File: src/rtl/projectile_pkg.sv
// Shared types for the projectile pool: travel direction, slot state and
// the slot-index width helper.
package projectile_pkg;

    typedef enum logic [1:0] {
        DIR_UP    = 2'b00,
        DIR_DOWN  = 2'b01,
        DIR_LEFT  = 2'b10,
        DIR_RIGHT = 2'b11
    } dir_t;

    typedef enum logic {
        SLOT_IDLE   = 1'b0,
        SLOT_FLYING = 1'b1
    } slot_state_t;

    localparam int COORD_W = 10;

    // Index width never drops below one bit, even for a single-slot pool.
    function automatic int SLOT_IDX_W(input int n);
        return (n <= 1) ? 1 : $clog2(n);
    endfunction

endpackage

File: src/rtl/projectile_pool_if.sv
// Shooter/collision/render side bundle of the projectile pool.
// The master drives fire/kill/pixel coordinates; the pool (slave) returns status.
interface projectile_pool_if
    import projectile_pkg::*;
#(
    parameter int NUM_SLOTS = 4
);
    localparam int IDX_W = SLOT_IDX_W(NUM_SLOTS);

    logic                         fire_req;
    logic [1:0]                   fire_dir;
    logic [COORD_W-1:0]           x_origin;
    logic [COORD_W-1:0]           y_origin;
    logic [NUM_SLOTS-1:0]         kill;
    logic                         kill_all;
    logic [COORD_W-1:0]           x;
    logic [COORD_W-1:0]           y;
    logic                         fire_ack;
    logic [NUM_SLOTS-1:0]         slot_active;
    logic [COORD_W*NUM_SLOTS-1:0] x_pos;
    logic [COORD_W*NUM_SLOTS-1:0] y_pos;
    logic                         pixel_on;
    logic [IDX_W-1:0]             pixel_slot;

    modport master (
        output fire_req, fire_dir, x_origin, y_origin, kill, kill_all, x, y,
        input  fire_ack, slot_active, x_pos, y_pos, pixel_on, pixel_slot
    );

    modport slave (
        input  fire_req, fire_dir, x_origin, y_origin, kill, kill_all, x, y,
        output fire_ack, slot_active, x_pos, y_pos, pixel_on, pixel_slot
    );

endinterface

File: src/rtl/projectile_slot.sv
// One projectile: IDLE/FLYING state, latched direction, position, exit and pixel test.
// Define PROJ_BOUNCE_EN to let a projectile reflect once off the playfield edge.
module projectile_slot
    import projectile_pkg::*;
#(
    parameter int SPEED = 4,
    parameter int SIZE  = 4,
    parameter int X_MIN = 28,
    parameter int X_MAX = 607,
    parameter int Y_MIN = 28,
    parameter int Y_MAX = 447
) (
    input  logic               clk,
    input  logic               rst_n,
    input  logic               i_tick,
    input  logic               i_launch,
    input  logic               i_kill,
    input  dir_t               i_dir,
    input  logic [COORD_W-1:0] i_x0,
    input  logic [COORD_W-1:0] i_y0,
    input  logic [COORD_W-1:0] i_px,
    input  logic [COORD_W-1:0] i_py,
    output logic               o_active,
    output logic [COORD_W-1:0] o_x,
    output logic [COORD_W-1:0] o_y,
    output logic               o_hit
);
    slot_state_t        r_state;
    dir_t               r_dir;
    logic [COORD_W-1:0] r_x, r_y;
`ifdef PROJ_BOUNCE_EN
    logic               r_bounced;
`endif

    logic               w_exit;
    logic [COORD_W-1:0] w_nx, w_ny;

    // Lower-bound tests compare before subtracting so a 10-bit wrap never fakes a legal position.
    always_comb begin
        w_exit = 1'b0;
        w_nx   = r_x;
        w_ny   = r_y;
        case (r_dir)
            DIR_UP: begin
                w_exit = r_y < COORD_W'(Y_MIN + SPEED);
                w_ny   = r_y - COORD_W'(SPEED);
            end
            DIR_DOWN: begin
                w_exit = ({1'b0, r_y} + 11'(SPEED)) > 11'(Y_MAX);
                w_ny   = r_y + COORD_W'(SPEED);
            end
            DIR_LEFT: begin
                w_exit = r_x < COORD_W'(X_MIN + SPEED);
                w_nx   = r_x - COORD_W'(SPEED);
            end
            DIR_RIGHT: begin
                w_exit = ({1'b0, r_x} + 11'(SPEED)) > 11'(X_MAX);
                w_nx   = r_x + COORD_W'(SPEED);
            end
        endcase
    end

    always_ff @(posedge clk or negedge rst_n) begin
        if (!rst_n) begin
            r_state   <= SLOT_IDLE;
            r_dir     <= DIR_UP;
            r_x       <= '0;
            r_y       <= '0;
`ifdef PROJ_BOUNCE_EN
            r_bounced <= 1'b0;
`endif
        end else if (r_state == SLOT_FLYING) begin
            if (i_kill) begin
                r_state <= SLOT_IDLE;
            end else if (i_tick) begin
                if (!w_exit) begin
                    r_x <= w_nx;
                    r_y <= w_ny;
                end
`ifdef PROJ_BOUNCE_EN
                else if (!r_bounced) begin
                    // Reverse along the same axis and park on the violated bound.
                    r_bounced <= 1'b1;
                    r_dir     <= dir_t'(r_dir ^ 2'b01);
                    case (r_dir)
                        DIR_UP:   r_y <= COORD_W'(Y_MIN);
                        DIR_DOWN: r_y <= COORD_W'(Y_MAX);
                        DIR_LEFT: r_x <= COORD_W'(X_MIN);
                        default:  r_x <= COORD_W'(X_MAX);
                    endcase
                end
`endif
                else begin
                    r_state <= SLOT_IDLE;
                end
            end
        end else if (i_launch) begin
            r_state   <= SLOT_FLYING;
            r_dir     <= i_dir;
            r_x       <= i_x0;
            r_y       <= i_y0;
`ifdef PROJ_BOUNCE_EN
            r_bounced <= 1'b0;
`endif
        end
    end

    logic [COORD_W:0] w_px, w_py, w_xl, w_yt;
    assign w_px = {1'b0, i_px};
    assign w_py = {1'b0, i_py};
    assign w_xl = {1'b0, r_x};
    assign w_yt = {1'b0, r_y};

    assign o_active = (r_state == SLOT_FLYING);
    assign o_x      = r_x;
    assign o_y      = r_y;
    assign o_hit    = o_active
                   && (w_px >= w_xl) && (w_px <= w_xl + 11'(SIZE - 1))
                   && (w_py >= w_yt) && (w_py <= w_yt + 11'(SIZE - 1));

endmodule

File: src/rtl/projectile_pool.sv
// Pool of NUM_SLOTS projectiles: fire allocator, cooldown, per-slot movers, pixel priority.
// Define PROJ_BOUNCE_EN to enable the single-reflection projectile variant.
module projectile_pool
    import projectile_pkg::*;
#(
    parameter int NUM_SLOTS = 4,
    parameter int SPEED     = 4,
    parameter int SIZE      = 4,
    parameter int OFFSET    = 14,
    parameter int X_MIN     = 28,
    parameter int X_MAX     = 607,
    parameter int Y_MIN     = 28,
    parameter int Y_MAX     = 447,
    parameter int COOLDOWN  = 8
) (
    input  logic clk_50MHz,
    input  logic reset,
    input  logic refresh_tick,
    projectile_pool_if.slave pool_if
);
    localparam int IDX_W = SLOT_IDX_W(NUM_SLOTS);
    localparam int CD_W  = (COOLDOWN < 1) ? 1 : $clog2(COOLDOWN + 1);

    logic [CD_W-1:0]                     r_cd;
    logic                                r_fire_ack;
    logic [NUM_SLOTS-1:0]                w_active, w_hit;
    logic [NUM_SLOTS-1:0][COORD_W-1:0]   w_x, w_y;
    logic                                w_free_any, w_accept;
    logic [IDX_W-1:0]                    w_sel, w_pix_sel;
    logic [COORD_W-1:0]                  w_x0, w_y0;

    // Lowest-index idle slot; uses registered state so a slot killed this cycle stays unavailable.
    always_comb begin
        w_free_any = 1'b0;
        w_sel      = '0;
        for (int i = NUM_SLOTS - 1; i >= 0; i--) begin
            if (!w_active[i]) begin
                w_free_any = 1'b1;
                w_sel      = IDX_W'(i);
            end
        end
    end

    assign w_accept = refresh_tick && pool_if.fire_req && (r_cd == '0)
                   && w_free_any && !pool_if.kill_all;
    assign w_x0     = pool_if.x_origin + COORD_W'(OFFSET);
    assign w_y0     = pool_if.y_origin + COORD_W'(OFFSET);

    always_ff @(posedge clk_50MHz or negedge reset) begin
        if (!reset) begin
            r_cd       <= '0;
            r_fire_ack <= 1'b0;
        end else begin
            r_fire_ack <= w_accept;
            if (w_accept)
                r_cd <= CD_W'(COOLDOWN);
            else if (refresh_tick && r_cd != '0)
                r_cd <= r_cd - 1'b1;
        end
    end

    for (genvar g = 0; g < NUM_SLOTS; g++) begin : g_slot
        projectile_slot #(
            .SPEED(SPEED), .SIZE(SIZE),
            .X_MIN(X_MIN), .X_MAX(X_MAX), .Y_MIN(Y_MIN), .Y_MAX(Y_MAX)
        ) u_slot (
            .clk      (clk_50MHz),
            .rst_n    (reset),
            .i_tick   (refresh_tick),
            .i_launch (w_accept && (w_sel == IDX_W'(g))),
            .i_kill   (pool_if.kill[g] || pool_if.kill_all),
            .i_dir    (dir_t'(pool_if.fire_dir)),
            .i_x0     (w_x0),
            .i_y0     (w_y0),
            .i_px     (pool_if.x),
            .i_py     (pool_if.y),
            .o_active (w_active[g]),
            .o_x      (w_x[g]),
            .o_y      (w_y[g]),
            .o_hit    (w_hit[g])
        );
    end

    always_comb begin
        w_pix_sel = '0;
        for (int i = NUM_SLOTS - 1; i >= 0; i--) begin
            if (w_hit[i])
                w_pix_sel = IDX_W'(i);
        end
    end

    assign pool_if.fire_ack    = r_fire_ack;
    assign pool_if.slot_active = w_active;
    assign pool_if.x_pos       = w_x;
    assign pool_if.y_pos       = w_y;
    assign pool_if.pixel_on    = |w_hit;
    assign pool_if.pixel_slot  = w_pix_sel;

endmodule

File: src/flat_wrapper.sv
// flat-port wrapper written by rule: the top's interface ports become plain ports
module projectile_pool_flat import projectile_pkg::*;
#(
    parameter int NUM_SLOTS = 4,
    parameter int SPEED     = 4,
    parameter int SIZE      = 4,
    parameter int OFFSET    = 14,
    parameter int X_MIN     = 28,
    parameter int X_MAX     = 607,
    parameter int Y_MIN     = 28,
    parameter int Y_MAX     = 447,
    parameter int COOLDOWN  = 8
)
  (clk_50MHz, reset, refresh_tick, pool_if_fire_req, pool_if_fire_dir, pool_if_x_origin, pool_if_y_origin, pool_if_kill, pool_if_kill_all, pool_if_x, pool_if_y, pool_if_fire_ack, pool_if_slot_active, pool_if_x_pos, pool_if_y_pos, pool_if_pixel_on, pool_if_pixel_slot);
  projectile_pool_if #(.NUM_SLOTS(NUM_SLOTS)) pool_if_i ();
  input  logic clk_50MHz;
  input  logic reset;
  input  logic refresh_tick;
  input wire logic [$bits(pool_if_i.fire_req)-1:0] pool_if_fire_req;
  input wire logic [$bits(pool_if_i.fire_dir)-1:0] pool_if_fire_dir;
  input wire logic [$bits(pool_if_i.x_origin)-1:0] pool_if_x_origin;
  input wire logic [$bits(pool_if_i.y_origin)-1:0] pool_if_y_origin;
  input wire logic [$bits(pool_if_i.kill)-1:0] pool_if_kill;
  input wire logic [$bits(pool_if_i.kill_all)-1:0] pool_if_kill_all;
  input wire logic [$bits(pool_if_i.x)-1:0] pool_if_x;
  input wire logic [$bits(pool_if_i.y)-1:0] pool_if_y;
  output wire logic [$bits(pool_if_i.fire_ack)-1:0] pool_if_fire_ack;
  output wire logic [$bits(pool_if_i.slot_active)-1:0] pool_if_slot_active;
  output wire logic [$bits(pool_if_i.x_pos)-1:0] pool_if_x_pos;
  output wire logic [$bits(pool_if_i.y_pos)-1:0] pool_if_y_pos;
  output wire logic [$bits(pool_if_i.pixel_on)-1:0] pool_if_pixel_on;
  output wire logic [$bits(pool_if_i.pixel_slot)-1:0] pool_if_pixel_slot;
  assign pool_if_i.fire_req = pool_if_fire_req;
  assign pool_if_i.fire_dir = pool_if_fire_dir;
  assign pool_if_i.x_origin = pool_if_x_origin;
  assign pool_if_i.y_origin = pool_if_y_origin;
  assign pool_if_i.kill = pool_if_kill;
  assign pool_if_i.kill_all = pool_if_kill_all;
  assign pool_if_i.x = pool_if_x;
  assign pool_if_i.y = pool_if_y;
  assign pool_if_fire_ack = pool_if_i.fire_ack;
  assign pool_if_slot_active = pool_if_i.slot_active;
  assign pool_if_x_pos = pool_if_i.x_pos;
  assign pool_if_y_pos = pool_if_i.y_pos;
  assign pool_if_pixel_on = pool_if_i.pixel_on;
  assign pool_if_pixel_slot = pool_if_i.pixel_slot;
  projectile_pool #(.NUM_SLOTS(NUM_SLOTS), .SPEED(SPEED), .SIZE(SIZE), .OFFSET(OFFSET), .X_MIN(X_MIN), .X_MAX(X_MAX), .Y_MIN(Y_MIN), .Y_MAX(Y_MAX), .COOLDOWN(COOLDOWN)) u_core (.clk_50MHz(clk_50MHz), .reset(reset), .refresh_tick(refresh_tick), .pool_if(pool_if_i));
endmodule
File: config.mk
export PLATFORM = asap7
export DESIGN_NAME = projectile_pool_flat
export DESIGN_NICKNAME = d
export VERILOG_FILES = /design/src/rtl/projectile_pkg.sv /design/src/rtl/projectile_pool_if.sv /design/src/rtl/projectile_slot.sv /design/src/rtl/projectile_pool.sv /design/src/flat_wrapper.sv
export SDC_FILE = /design/constraint.sdc
export NUM_CORES = 1
export LEC_CHECK = 0
export BUFFER_PORTS_ARGS = -buffer_cell BUFx2_ASAP7_75t_R
export CORE_ASPECT_RATIO = 0.6
export CORE_MARGIN = 1
export CORE_UTILIZATION = 50
export CORNER = TC
export DETAILED_ROUTE_END_ITERATION = 6
export GPL_ROUTABILITY_DRIVEN = 0
export PLACE_DENSITY = 0.71
export RECOVER_POWER = 100
export SLEW_MARGIN = 0
export SYNTH_ARGS = -nofsm -noshare
export SYNTH_HDL_FRONTEND = slang
export SYNTH_SLANG_ARGS = --single-unit
File: constraint.sdc
# times in ps, capacitances in fF
create_clock -name clk_50MHz -period 1100 [get_ports clk_50MHz]
set_input_delay 220 -clock clk_50MHz [delete_from_list [all_inputs] [get_ports clk_50MHz]]
set_output_delay 220 -clock clk_50MHz [all_outputs]
set_load 5 [all_outputs]
; Word level (Yosys, flattened, before mapping)
; Index checks and enable logic that the tools add are counted.
[word_totals]
ff_bits = 97
in_bits = 51
output_inout_bits = 88
wordCells = 265
[classes]
addsub = 35
magnitude_cmp = 32
n_eq_ne = 35
n_mux = 86
bitwise = 4
n_reduce_logical = 55
[ops]
columns = op, count
row1 = $mux 10, 40
row2 = $pmux 10 s2, 8
row3 = $add 10x2->11 const B, 8
row4 = $add 10x3->11 const B, 8
row5 = $le 10x11->1, 8
row6 = $add 10x3->10 const B, 8
row7 = $ge 10x10->1, 8
row8 = $lt 10x6->1 const B, 8
row9 = $sub 10x3->10 const B, 8
row10 = $gt 11x10->1 const B, 4
row11 = $gt 11x9->1 const B, 4
row12 = $reduce_and 5->1, 8
row13 = $logic_and 1x1->1, 25
row14 = $mux 1, 24
row15 = $ne 2x2->1 const B, 12
row16 = $ne 3x1->1 const B, 8
row17 = $add 10x4->10 const B, 2
row18 = $eq 2x2->1 const B, 10
row19 = $mux 2, 8
row20 = $pmux 1 s4, 4
row21 = $eq 2x1->1 const B, 5
row22 = $logic_not 2->1, 5
row23 = $reduce_bool 2->1, 5
row24 = $mux 4, 2
row25 = other kinds (8), 17

; Depth between registers and ports, before layout
; Gate-level depths: netlist of run 1.
[depth]
word_depth = 9
depth_mapped = 14
depth_no_buf = 14

; Hierarchy
; A second synthesis of run 1 with hierarchy kept.
[unflattened]
hier_cells = 1667
hier_area_um2 = 195.168
[modules_own_cells]
columns = mod, instances, cells_each, area_each_um2, seq_area_each_um2
row1 = projectile_slot at u_core.g_slot[0].u_slot ..., 3, 397, 46.335, 8.719
row2 = projectile_slot at u_core.g_slot[3].u_slot, 1, 396, 46.627, 8.719
row3 = projectile_pool, 1, 80, 9.535, 1.895

; Worst setup path after synthesis of run 1
; No wires, ideal clock.
[synth_timing]
path_type = input-to-output
from = input pool_if_y[4]
to = output pool_if_pixel_on
arrival_ps = 544.9
t_required_ps = 880.0
path_slack_ps = 335.1
stages = 10
path_buffers = 1
cell_sequence = BUFx2 XNOR2x2 XNOR2x2 OA211x2 NAND3x1 OR5x1 OA211x2 OR5x1 OA31x2 NAND2x1
[synth_via]
elab_chain_cells = 4
elab_cells_between_ends = 17
cone_classes = order compare (8) / reduce/logical (9)
[synth_lines]
columns = element, line
row1 = start: declaration, flat_wrapper.sv:26  ; input wire logic [$bits(pool_if_i.y)-1:0] pool_if_y;
row2 = $ge 10x10->1, projectile_slot.sv:119  ; && (w_py >= w_yt) && (w_py <= w_yt + 11'(SIZE - 1));
row3 = $logic_and 1x1->1 (2 in series), projectile_slot.sv:119
row4 = $reduce_or 4->1 (*), projectile_pool.sv:96  ; assign pool_if.pixel_on = |w_hit;
row5 = end: declaration, flat_wrapper.sv:31  ; output wire logic [$bits(pool_if_i.pixel_on)-1:0] pool_if_pixel_on;
; Every way passes the cells marked *; elsewhere a longest branch is shown, timed or not.

; Worst setup path in the final report of run 1
[layout_timing]
from = input pool_if_x[2]
to = output pool_if_pixel_slot[0]
[layout_via]
elab_chain_cells = 9
elab_cells_between_ends = 28
cone_classes = order compare (8) / mux (4) / reduce/logical (16)
[layout_lines]
columns = element, line
row1 = start: declaration, flat_wrapper.sv:25  ; input wire logic [$bits(pool_if_i.x)-1:0] pool_if_x;
row2 = $ge 10x10->1, projectile_slot.sv:118  ; && (w_px >= w_xl) && (w_px <= w_xl + 11'(SIZE - 1))
row3 = $logic_and 1x1->1 (2 in series), projectile_slot.sv:118
row4 = $logic_and 1x1->1 (2 in series), projectile_slot.sv:119
row5 = $mux 2 (3 in series), projectile_pool.sv:87  ; if (w_hit[i])
row6 = $mux 2 (*), projectile_pool.sv:87
row7 = end: declaration, flat_wrapper.sv:32  ; output wire logic [$bits(pool_if_i.pixel_slot)-1:0] pool_if_pixel_slot;
; Marked as above.

==> results of run 1 <==
## synth_stat cells, types with 6 or more instances
| cell type | instances |
|---|---|
| INVx1 | 171 |
| AO21x1 | 168 |
| BUFx2 | 131 |
| DFFASRHQNx1 | 97 |
| AND3x1 | 93 |
| NAND2x1 | 86 |
| OR3x1 | 84 |
| OA21x2 | 79 |
| AND2x2 | 73 |
| OA211x2 | 63 |
| NOR2x1 | 61 |
| XNOR2x2 | 53 |
| OR2x2 | 51 |
| OAI21x1 | 40 |
| AOI21x1 | 37 |
| AND4x1 | 34 |
| AO221x1 | 32 |
| MAJx2 | 31 |
| OR4x1 | 24 |
| AO22x1 | 23 |
| AOI211x1 | 22 |
| XOR2x2 | 21 |
| FAx1 | 19 |
| AO222x2 | 17 |
| AO32x1 | 17 |
| AND5x1 | 13 |
| NOR3x1 | 12 |
| AO211x2 | 10 |
| AOI22x1 | 10 |
| BUFx3 | 10 |
| OA22x2 | 10 |
| OR5x1 | 9 |
| OAI22x1 | 6 |
## registers in the layout (all words and copies together), names as in the netlist
signal and flops:
u_core.g_slot.u_slot.r_dir 8, u_core.pool_if.fire_ack 1, u_core.g_slot.u_slot.o_x 40, u_core.r_cd 4
u_core.g_slot.u_slot.o_y 40, u_core.g_slot.u_slot.o_active 4
## power by group through the flow
| stage | clock network, mW | logic, mW | registers [mW] |
|---|---|---|---|
| 6_report | 0.0742 | 0.429 | 0.189 |
| 3_5_place_dp | 0 | 0.426 | 0.189 |
| 2_1_floorplan | 0 | 0.416 | 0.138 |
| 5_1_grt | 0.0780 | 0.446 | 0.191 |
| 4_1_cts | 0.0747 | 0.427 | 0.187 |
| 3_3_place_gp | 0 | 0.422 | 0.188 |
## worst register-to-register path, delay by kind of cell, from the launching register on
kind / cells / stage delay (ps)
AOI/OAI and AO/OA: 4 / 140
and+or+nand+nor: 2 / 137
buffers and inverters: 1 / 109
DFF: 1 / 135
## area by class of cell
type                    instances  area (µm²)  share of cell area
multi-input cells            1223         136               0.675
flip-flops and latches         97        36.8               0.183
clock buffers                  11        1.82             0.00907
tie cells                      97        4.24              0.0211
well taps                     138        4.02              0.0200
repair buffers                143        10.4              0.0520
inverters                     175        7.65              0.0381
clock inverters                 4       0.350             0.00174
## layer usage
| metal | track usage | part of all wire | vias up |
|---|---|---|---|
| M7 | 0 | 0 | - |
| M6 | 0 | 0.0013 | 0 |
| M5 | 0.0251 | 0.027 | 10 |
| M4 | 0.0530 | 0.17 | 170 |
| M3 | 0.238 | 0.43 | 1623 |
| M2 | 0.355 | 0.37 | 9321 |
| M1 | - | - | 5972 |
## how the worst max path moves through the flow
stage	startpoint	to	slack (ps)	depth (start not counted)
floorplan	pool_if_y[4]	pool_if_pixel_on	335	10
global placement	pool_if_y[1]	pool_if_pixel_slot[1]	259	11
detailed placement	pool_if_y[1]	pool_if_pixel_slot[1]	256	11
CTS	pool_if_y[1]	pool_if_pixel_slot[1]	256	11
global route	pool_if_y[1]	pool_if_pixel_slot[1]	243	11
finish	pool_if_x[2]	pool_if_pixel_slot[0]	252	11
## cells by family (layout without fill, tap and decap cells)
group           Yosys count  in the layout  share of synthesized area
simple gates            547            547                      0.265
fa+ha+maj                50             50                     0.0416
flops                    97             97                      0.192
other cells               1             97                   0.000229
buf+inv                 320            333                     0.0975
xor+xnor                 74             74                     0.0621
compound gates          552            552                      0.341
## per-stage QoR
| stage | instance area [µm²] | setup slack (ps) | utilization | hold slack (ps) |
|---|---|---|---|---|
| after global placement | 199 | 259 | 0.532 | 58.2 |
| final | 201 | 252 | 0.538 | 58.9 |
| after CTS | 201 | 256 | 0.538 | 58.8 |
| after floorplan | 195 | 335 | - | 56.7 |
| after global routing | 201 | 243 | 0.538 | 61.4 |
| after detailed placement | 199 | 256 | 0.532 | 59.3 |
==> results.yml, run 1 <==
run_status:
  outcome: "finished clean"
routing:
  drc_errors: 0
  vias: 17096
  drt_iter0_markers: 612
  route.m4.wl_um: 940
  m3WireLength_um: 2360
  wirelength_um: 5460
  vias_per_cell: 9.06
  wl_m2_um: 2000
  wl_per_cell_um: 2.89
  first_pass_iters: 4
  ant_nets: 0
place:
  port_buffers: 138
  hpwl_um: 4270
  place_inst: 1872
worst_setup_path:
  rr_endpoint: "u_core.g_slot[3].u_slot.o_y[6]"
  critPathMaxStageDelay_ps: 50
  cp.required_ps: 880
  critical_path.max_fanout: 21
  worstReg2RegStart: "u_core.g_slot[2].u_slot.o_active"
  r2r_cells: 7
  path_buf_inv: 3
  critPathCaptureType: "output port"
  critPathSlowestCell: "BUFx2"
  worstSetupPathType: "in -> out"
  rrSetupSlack_ps: 563
  cp.arrival_ps: 628
  crit_top_cell: "OA211x2"
  cpLargestDelayFamily: "compound AO/OA/AOI/OAI gates"
  start_kind: "input pin"
  worstPathCellList: "BUFx2 > INVx1 > OA211x2 > OA22x2 > OR4x1 > AO221x1 > AO31x2 > OA211x2 > OA211x2 > OA21x2 > BUFx2"
finish:
  final_cells: 1888
  drive_gt1_frac: 0.334
  final_common_cell: "INVx1"
  diodes: 0
  mostFrequentLayoutCells: "175 x INVx1, 168 x AO21x1, 143 x BUFx2"
  fillers: 2028
  area_growth_pct: 5.16
  layout.nets: 1816
run:
  cap_violations: 0
timing:
  setup_viol: 0
  slew_viol_final: 0
  hold_viol: 0
  rsz0062_at_grt: "no"
  setup-tns-final_ps: 0
  min_period_over_period: 0.771
  worst_pin_slew_ps: 196
  min_period_ps: 848
  max_freq_mhz: 1180
  fin_skew_ps: 3.70
  slew_headroom: 0.387
clock_network:
  h-tree-depth: 3
  root_buffer: "BUFx8"
  cts_buffers: 9
  clockBufferDepth: 2
  cts_hold_buf: 0
  postCtsSetupBuffers: 0
  cts_tree: "done"
  cts_resized: 0
  clk_pin_slew_ps: 19
  cts.sinks: 97
  clk_latency_ps: 60
pwr:
  swShare: 0.493
  peakVddDrop_v: 0.00126
  p_per_area_nw_per_um2: 3440
  combPwrFrac: 0.620
  clock_power_share: 0.107
  switching_power_mw: 0.341
  totalPowerFinal_mw: 0.692
  p_int_mw: 0.351
  p_seq_frac: 0.273
  p_leak_nw: 163
global_routing:
  grt-ovfl-total: 0
  grt_pass1_vias: 14337
  grt_max_degree: 70
  track_usage: 0.136
  grt_pass1_wl_um: 8060
yosys:
  async_flop_share: 1.00
  avgSynthCellArea_um2: 0.116
  synthCells: 1641
  synth_seq_area_share: 0.192
  ys_ff_latch: 97
  ys_top_cells_by_area: "DFFASRHQNx1 19%, AO21x1 7.7%, BUFx2 5.0%"
  synth.top_cell.area_share: 0.192
  synth.distinct_cells: 45
  synthFlopType: "DFFASRHQNx1"
  synth_top_cell_by_area: "DFFASRHQNx1"
  syn_area_um2: 191
  yosysWarningCount: 1
min_path:
  min_path_cells: 1
  hold_class: "reg -> reg"
  hold_path.startpoint: "u_core.r_cd[0]"
  hold_path_end: "u_core.r_cd[0]"
floorplan:
  pin_count: 139
  rows: 55
  initial_core_util: 0.511
  die-area_um2: 467
  core_um2: 374
  die_x_um: 27.2
  die_h_um: 17.1
Note: power is estimated with default switching activity, not from simulation.
==> run 2, diff against run 1 <==
ABC_AREA = 1   (was not set)
clock period = 810 ps   (was 1100 ps; I/O delays follow)
==> run 2 against run 1 <==
Sequential share of layout area shrank 1.7 points; non-clock buffer count is the same; final area grew 10%; wire length grew 0.75%; clock power grew 51%; core utilization is essentially flat; sequential power grew 17%.
==> results.yml, run 2 <==
run_status:
  outcome: "finished clean"
global_routing:
  grt_pass1_wl_um: 8200
  grt-ovfl-total: 0
  track_usage: 0.129
  grt_pass1_vias: 14815
  grt_max_degree: 65
floorplan:
  core_um2: 413
  die_x_um: 28.4
  initial_core_util: 0.508
  pin_count: 139
  die_h_um: 17.9
  rows: 58
  die-area_um2: 508
worst_setup_path:
  start_kind: "flop"
  critPathSlowestCell: "DFFASRHQNx1"
  critPathMaxStageDelay_ps: 108
  path_buf_inv: 3
  crit_top_cell: "NOR2x1"
  worstPathCellList: "NOR2x1 > AND2x2 > NAND2x1 > NOR2x1 > INVx1 > NAND3x1 > NAND2x1 > INVx1 > NAND2x1 > NOR2x1 > AOI21x1 > NOR2x1 > NOR2x1 > NOR2x1 > BUFx2"
  cpLargestDelayFamily: "simple AND/OR/NAND/NOR gates"
  cp.required_ps: 648
  critPathCaptureType: "output port"
  worstSetupPathType: "reg -> out"
  critical_path.max_fanout: 9
  cp.arrival_ps: 527
routing:
  vias_per_cell: 7.87
  ant_nets: 0
  m3WireLength_um: 2390
  wirelength_um: 5500
  wl_per_cell_um: 2.55
  first_pass_iters: 6
  vias: 17003
  wl_m2_um: 2060
  drc_errors: 0
  route.m4.wl_um: 877
  drt_iter0_markers: 406
yosys:
  synth_compound_area_frac: 0.269
  synthFlopType: "DFFASRHQNx1"
  synth.top_cell.area_share: 0.175
  synthCells: 1869
  synth-simple-area-share: 0.318
  syn_area_um2: 210
  synth_seq_area_share: 0.175
  synth.distinct_cells: 40
  synth_comb_area_leader: "simple AND/OR/NAND/NOR gates"
  synth_top_cell_by_area: "DFFASRHQNx1"
  async_flop_share: 1.00
  yosysWarningCount: 1
  synth-xor-area-share: 0.111
  synthTopCellsByCount: "252 x INVx1, 228 x NOR2x1, 216 x NAND2x1, 167 x AO21x1, 136 x OAI21x1"
  avgSynthCellArea_um2: 0.112
  synth_most_common_cell: "INVx1"
  yosys.area_share.adder: 0.0266
  ys_top_cells_by_area: "DFFASRHQNx1 18%, NOR2x1 9.5%, XOR2x2 9.5%"
  ys_ff_latch: 97
finish:
  final_common_cell: "INVx1"
  diodes: 0
  layout.nets: 2080
  drive_gt1_frac: 0.233
  area_growth_pct: 5.93
  final_area_um2: 222
  mostFrequentLayoutCells: "266 x INVx1, 228 x NOR2x1, 219 x NAND2x1"
clock_network:
  clockBufferDepth: 2
  clk_latency_ps: 61
  cts_resized: 0
  clk_pin_slew_ps: 22
  cts_buffers: 9
  postCtsSetupBuffers: 0
  root_buffer: "BUFx8"
  h-tree-depth: 3
  cts_hold_buf: 0
  cts.sinks: 97
  cts_tree: "done"
place:
  port_buffers: 138
  hpwl_um: 4530
  placed_cell_area_um2: 220
timing:
  slew_viol_final: 0
  max_freq_mhz: 1450
  worst_pin_slew_ps: 299
  rsz0062_at_grt: "no"
  min_period_ps: 689
  setup_viol: 0
  setup-tns-final_ps: 0
  fin_skew_ps: 5.14
  min_period_over_period: 0.850
  slew_headroom: 0.0649
  hold_viol: 0
pwr:
  peakVddDrop_v: 0.00213
  p_leak_nw: 172
  p_per_area_nw_per_um2: 4880
  totalPowerFinal_mw: 1.08
run:
  cap_violations: 0
min_path:
  hold_class: "reg -> reg"
run 2: cells by family after synthesis:
family | count (synthesis)
flops | 97
other cells | 1
compound gates | 519
simple gates | 698
buf+inv | 377
fa+ha+maj | 32
xor+xnor | 145
run 2: metrics by stage:
step                      utilization  hold WS [ps]  std cells  setup WS, ps
after floorplan                     -          56.4       1965           215
after detailed placement        0.532          58.7       2145           160
final                           0.538          58.5       2161           121
after global placement          0.532          57.7       2145           163
after global routing            0.538          60.1       2161           101
after CTS                       0.539          58.1       2161           132
run 2: worst register-to-register path, delay by kind of cell (launching register included):
family / cells / stage delay, ps
flops: 1 / 70
buf+inv: 2 / 172
simple gates: 4 / 249
compound gates: 2 / 75
run 2: worst paths after layout:
check,cells past startpoint,slack (ps),endpoint,from
setup / recovery,15,121,pool_if_pixel_slot[1],u_core.g_slot[3].u_slot.o_x[5]
hold / removal,1,58,u_core.r_cd[2],u_core.r_cd[3]
setup reg to reg,8,225,u_core.g_slot[1].u_slot.o_y[9],u_core.g_slot[0].u_slot.o_active
hold reg to reg,1,58,u_core.r_cd[2],u_core.r_cd[3]
max in group asynchronous,2,460,u_core.g_slot[0].u_slot.o_y[6],reset
min in group asynchronous,1,162,u_core.g_slot[1].u_slot.o_x[4],reset
run 2: final cells by class:
class,count,area [µm²]
Clock buffer,11,1.95
Clock inverter,5,0.758
Fill cell,2289,191
Inverter,268,11.8
Multi-Input combinational cell,1394,152
Sequential cell,97,36.8
Tap cell,146,4.26
Tie cell,97,4.24
Timing Repair Buffer,143,10.4
run 2: power breakdown:
group,internal [mW],total [mW],switching [mW]
Clock,0.0514,0.112,0.0601
Sequential,0.154,0.221,0.0673
Combinational,0.320,0.750,0.429
run 2: metal layers:
layer | track usage | up-vias | part of all wire
M5 | 0.0255 | 4 | 0.031
M7 | 0 | - | 0.00018
M2 | 0.327 | 9237 | 0.37
M4 | 0.0517 | 186 | 0.16
M1 | - | 6169 | -
M6 | 0 | 2 | 0
M3 | 0.230 | 1405 | 0.44
==> run 3, diff against run 2 <==
--- a/config.mk
+++ b/config.mk
@@ -21 +21,2 @@
 export SYNTH_SLANG_ARGS = --single-unit
+export TNS_END_PERCENT = 1
==> constraint.sdc (replaced) <==
# times in ps, capacitances in fF
create_clock -name clk_50MHz -period 890 [get_ports clk_50MHz]
set_input_delay 44.5 -clock clk_50MHz [delete_from_list [all_inputs] [get_ports clk_50MHz]]
set_output_delay 44.5 -clock clk_50MHz [all_outputs]
set_load 5 [all_outputs]
==> run 3 against run 2 <==
Sequential share of layout area barely moved; sequential power shrank 10%; final area hardly changed; total power shrank 9.9%; largest cell class unchanged; first-iteration DRC count down 25%; via count fell by 1.5%; critical path depth down 6; clock power shrank 12%; largest power group unchanged; global-route usage fell by 0.22 points.
==> results.yml, run 3 (same netlist as run 2, synthesis figures left out) <==
worst_setup_path:
  cp.arrival_ps: 534
  start_kind: "flop"
  critical_path.max_fanout: 25
  cp.required_ps: 846
  worstSetupPathType: "reg -> out"
  critPathCaptureType: "output port"
global_routing:
  use_m4: 0.0410
  track_usage: 0.126
  grt_pass1_vias: 14821
  grt_busiest_layer: "M2"
  grt_pass1_wl_um: 8080
  gr-usage-m2: 0.325
  grt_max_degree: 63
  grt-ovfl-total: 0
  m3_usage: 0.233
finish:
  mostFrequentLayoutCells: "266 x INVx1, 228 x NOR2x1, 218 x NAND2x1"
  drive_gt1_frac: 0.233
  final_cells: 2160
  layout.nets: 2080
  final_common_cell: "INVx1"
  diodes: 0
  area_growth_pct: 5.99
clock_network:
  postCtsSetupBuffers: 0
  root_buffer: "BUFx8"
  h-tree-depth: 3
  cts_tree: "done"
  clk_latency_ps: 62
  clk_pin_slew_ps: 23
  clockBufferDepth: 2
  cts_buffers: 9
  cts.sinks: 97
floorplan:
  die_h_um: 17.9
  die-area_um2: 508
  pin_count: 139
  initial_core_util: 0.508
  rows: 58
  core_um2: 413
  die_x_um: 28.4
pwr:
  peakVddDrop_v: 0.00211
  p_leak_nw: 172
  p_per_area_nw_per_um2: 4390
  totalPowerFinal_mw: 0.975
timing:
  setup-tns-final_ps: 0
  min_period_over_period: 0.650
  worst_pin_slew_ps: 319
  max_freq_mhz: 1730
  slew_headroom: 0.00342
  hold_viol: 0
  setup_viol: 0
  rsz0062_at_grt: "no"
  min_period_ps: 579
  fin_skew_ps: 5.46
  slew_viol_final: 0
routing:
  ant_nets: 0
  first_pass_iters: 4
  vias_per_cell: 7.76
  vias: 16755
  drt_iter0_markers: 305
  wl_per_cell_um: 2.48
  wirelength_um: 5350
  drc_errors: 0
place:
  place_inst: 2144
  hpwl_um: 4390
  port_buffers: 138
min_path:
  hold_class: "in -> reg"
run_status:
  outcome: "finished clean"
run:
  cap_violations: 0
==> run 3: path summary, 6_finish.rpt <==
kind / depth (start not counted) / start / slack, ps / end
max: 9 / u_core.g_slot[1].u_slot.o_active / 311 / pool_if_pixel_slot[0]
min: 2 / pool_if_x_origin[0] / 12 / u_core.g_slot[3].u_slot.o_x[0]
max reg2reg: 9 / u_core.g_slot[1].u_slot.o_active / 338 / u_core.g_slot[1].u_slot.o_y[9]
min reg2reg: 1 / u_core.r_cd[3] / 58 / u_core.r_cd[2]
max in group asynchronous: 3 / reset / 644 / u_core.g_slot[0].u_slot.o_active
min in group asynchronous: 2 / reset / 25 / u_core.g_slot[1].u_slot.o_x[6]
==> run 3: final cells by class <==
type                    instances  area (µm²)
repair buffers                143        10.5
inverters                     268        11.8
multi-input cells            1394         152
clock inverters                 5       0.991
well taps                     146        4.26
fillers                      2264         191
tie cells                      97        4.24
flip-flops and latches         97        36.8
clock buffers                  10        1.78
==> run 3: repair_timing <==
action                    4_1_cts  5_1_grt
resized for setup               0        0
hold endpoints to repair       12        0
hold buffers                    1        0
==> run 3: power breakdown <==
part           total (mW)  switching (mW)  internal, mW
sequential          0.199          0.0591         0.140
combinational       0.678           0.386         0.292
clock              0.0981          0.0547        0.0433
total               0.975           0.500         0.475
==> run 3: layer usage <==
metal  share of wire  vias to the layer above  routed length (µm)
M7                 0                        -                   0
M6           0.00019                        0                   1
M5             0.025                        4                 131
M4              0.14                      155                 742
M3              0.45                     1239                2420
M2              0.38                     9190                2060
M1                 -                     6167                   -
==> run 3: stage by stage <==
stage | utilization | worst slack (ps) | instance area, µm² | hold WS, ps
2_1_floorplan | - | 450 | 214 | 23.3
3_3_place_gp | 0.532 | 370 | 220 | 58.2
3_5_place_dp | 0.532 | 356 | 220 | 58.2
4_1_cts | 0.539 | 312 | 222 | 9.73
6_report | 0.538 | 311 | 222 | 11.7
5_1_grt | 0.538 | 287 | 222 | 8.33
==> run 3: worst max-delay path, stage by stage (launching register included) <==
cell	delay [ps]
DFFASRHQNx1	120
INVx1	124
OA211x2	87
NAND3x1	25
INVx1	15
OAI21x1	10
NOR2x1	25
AOI21x1	22
NOR2x1	13
BUFx2	28
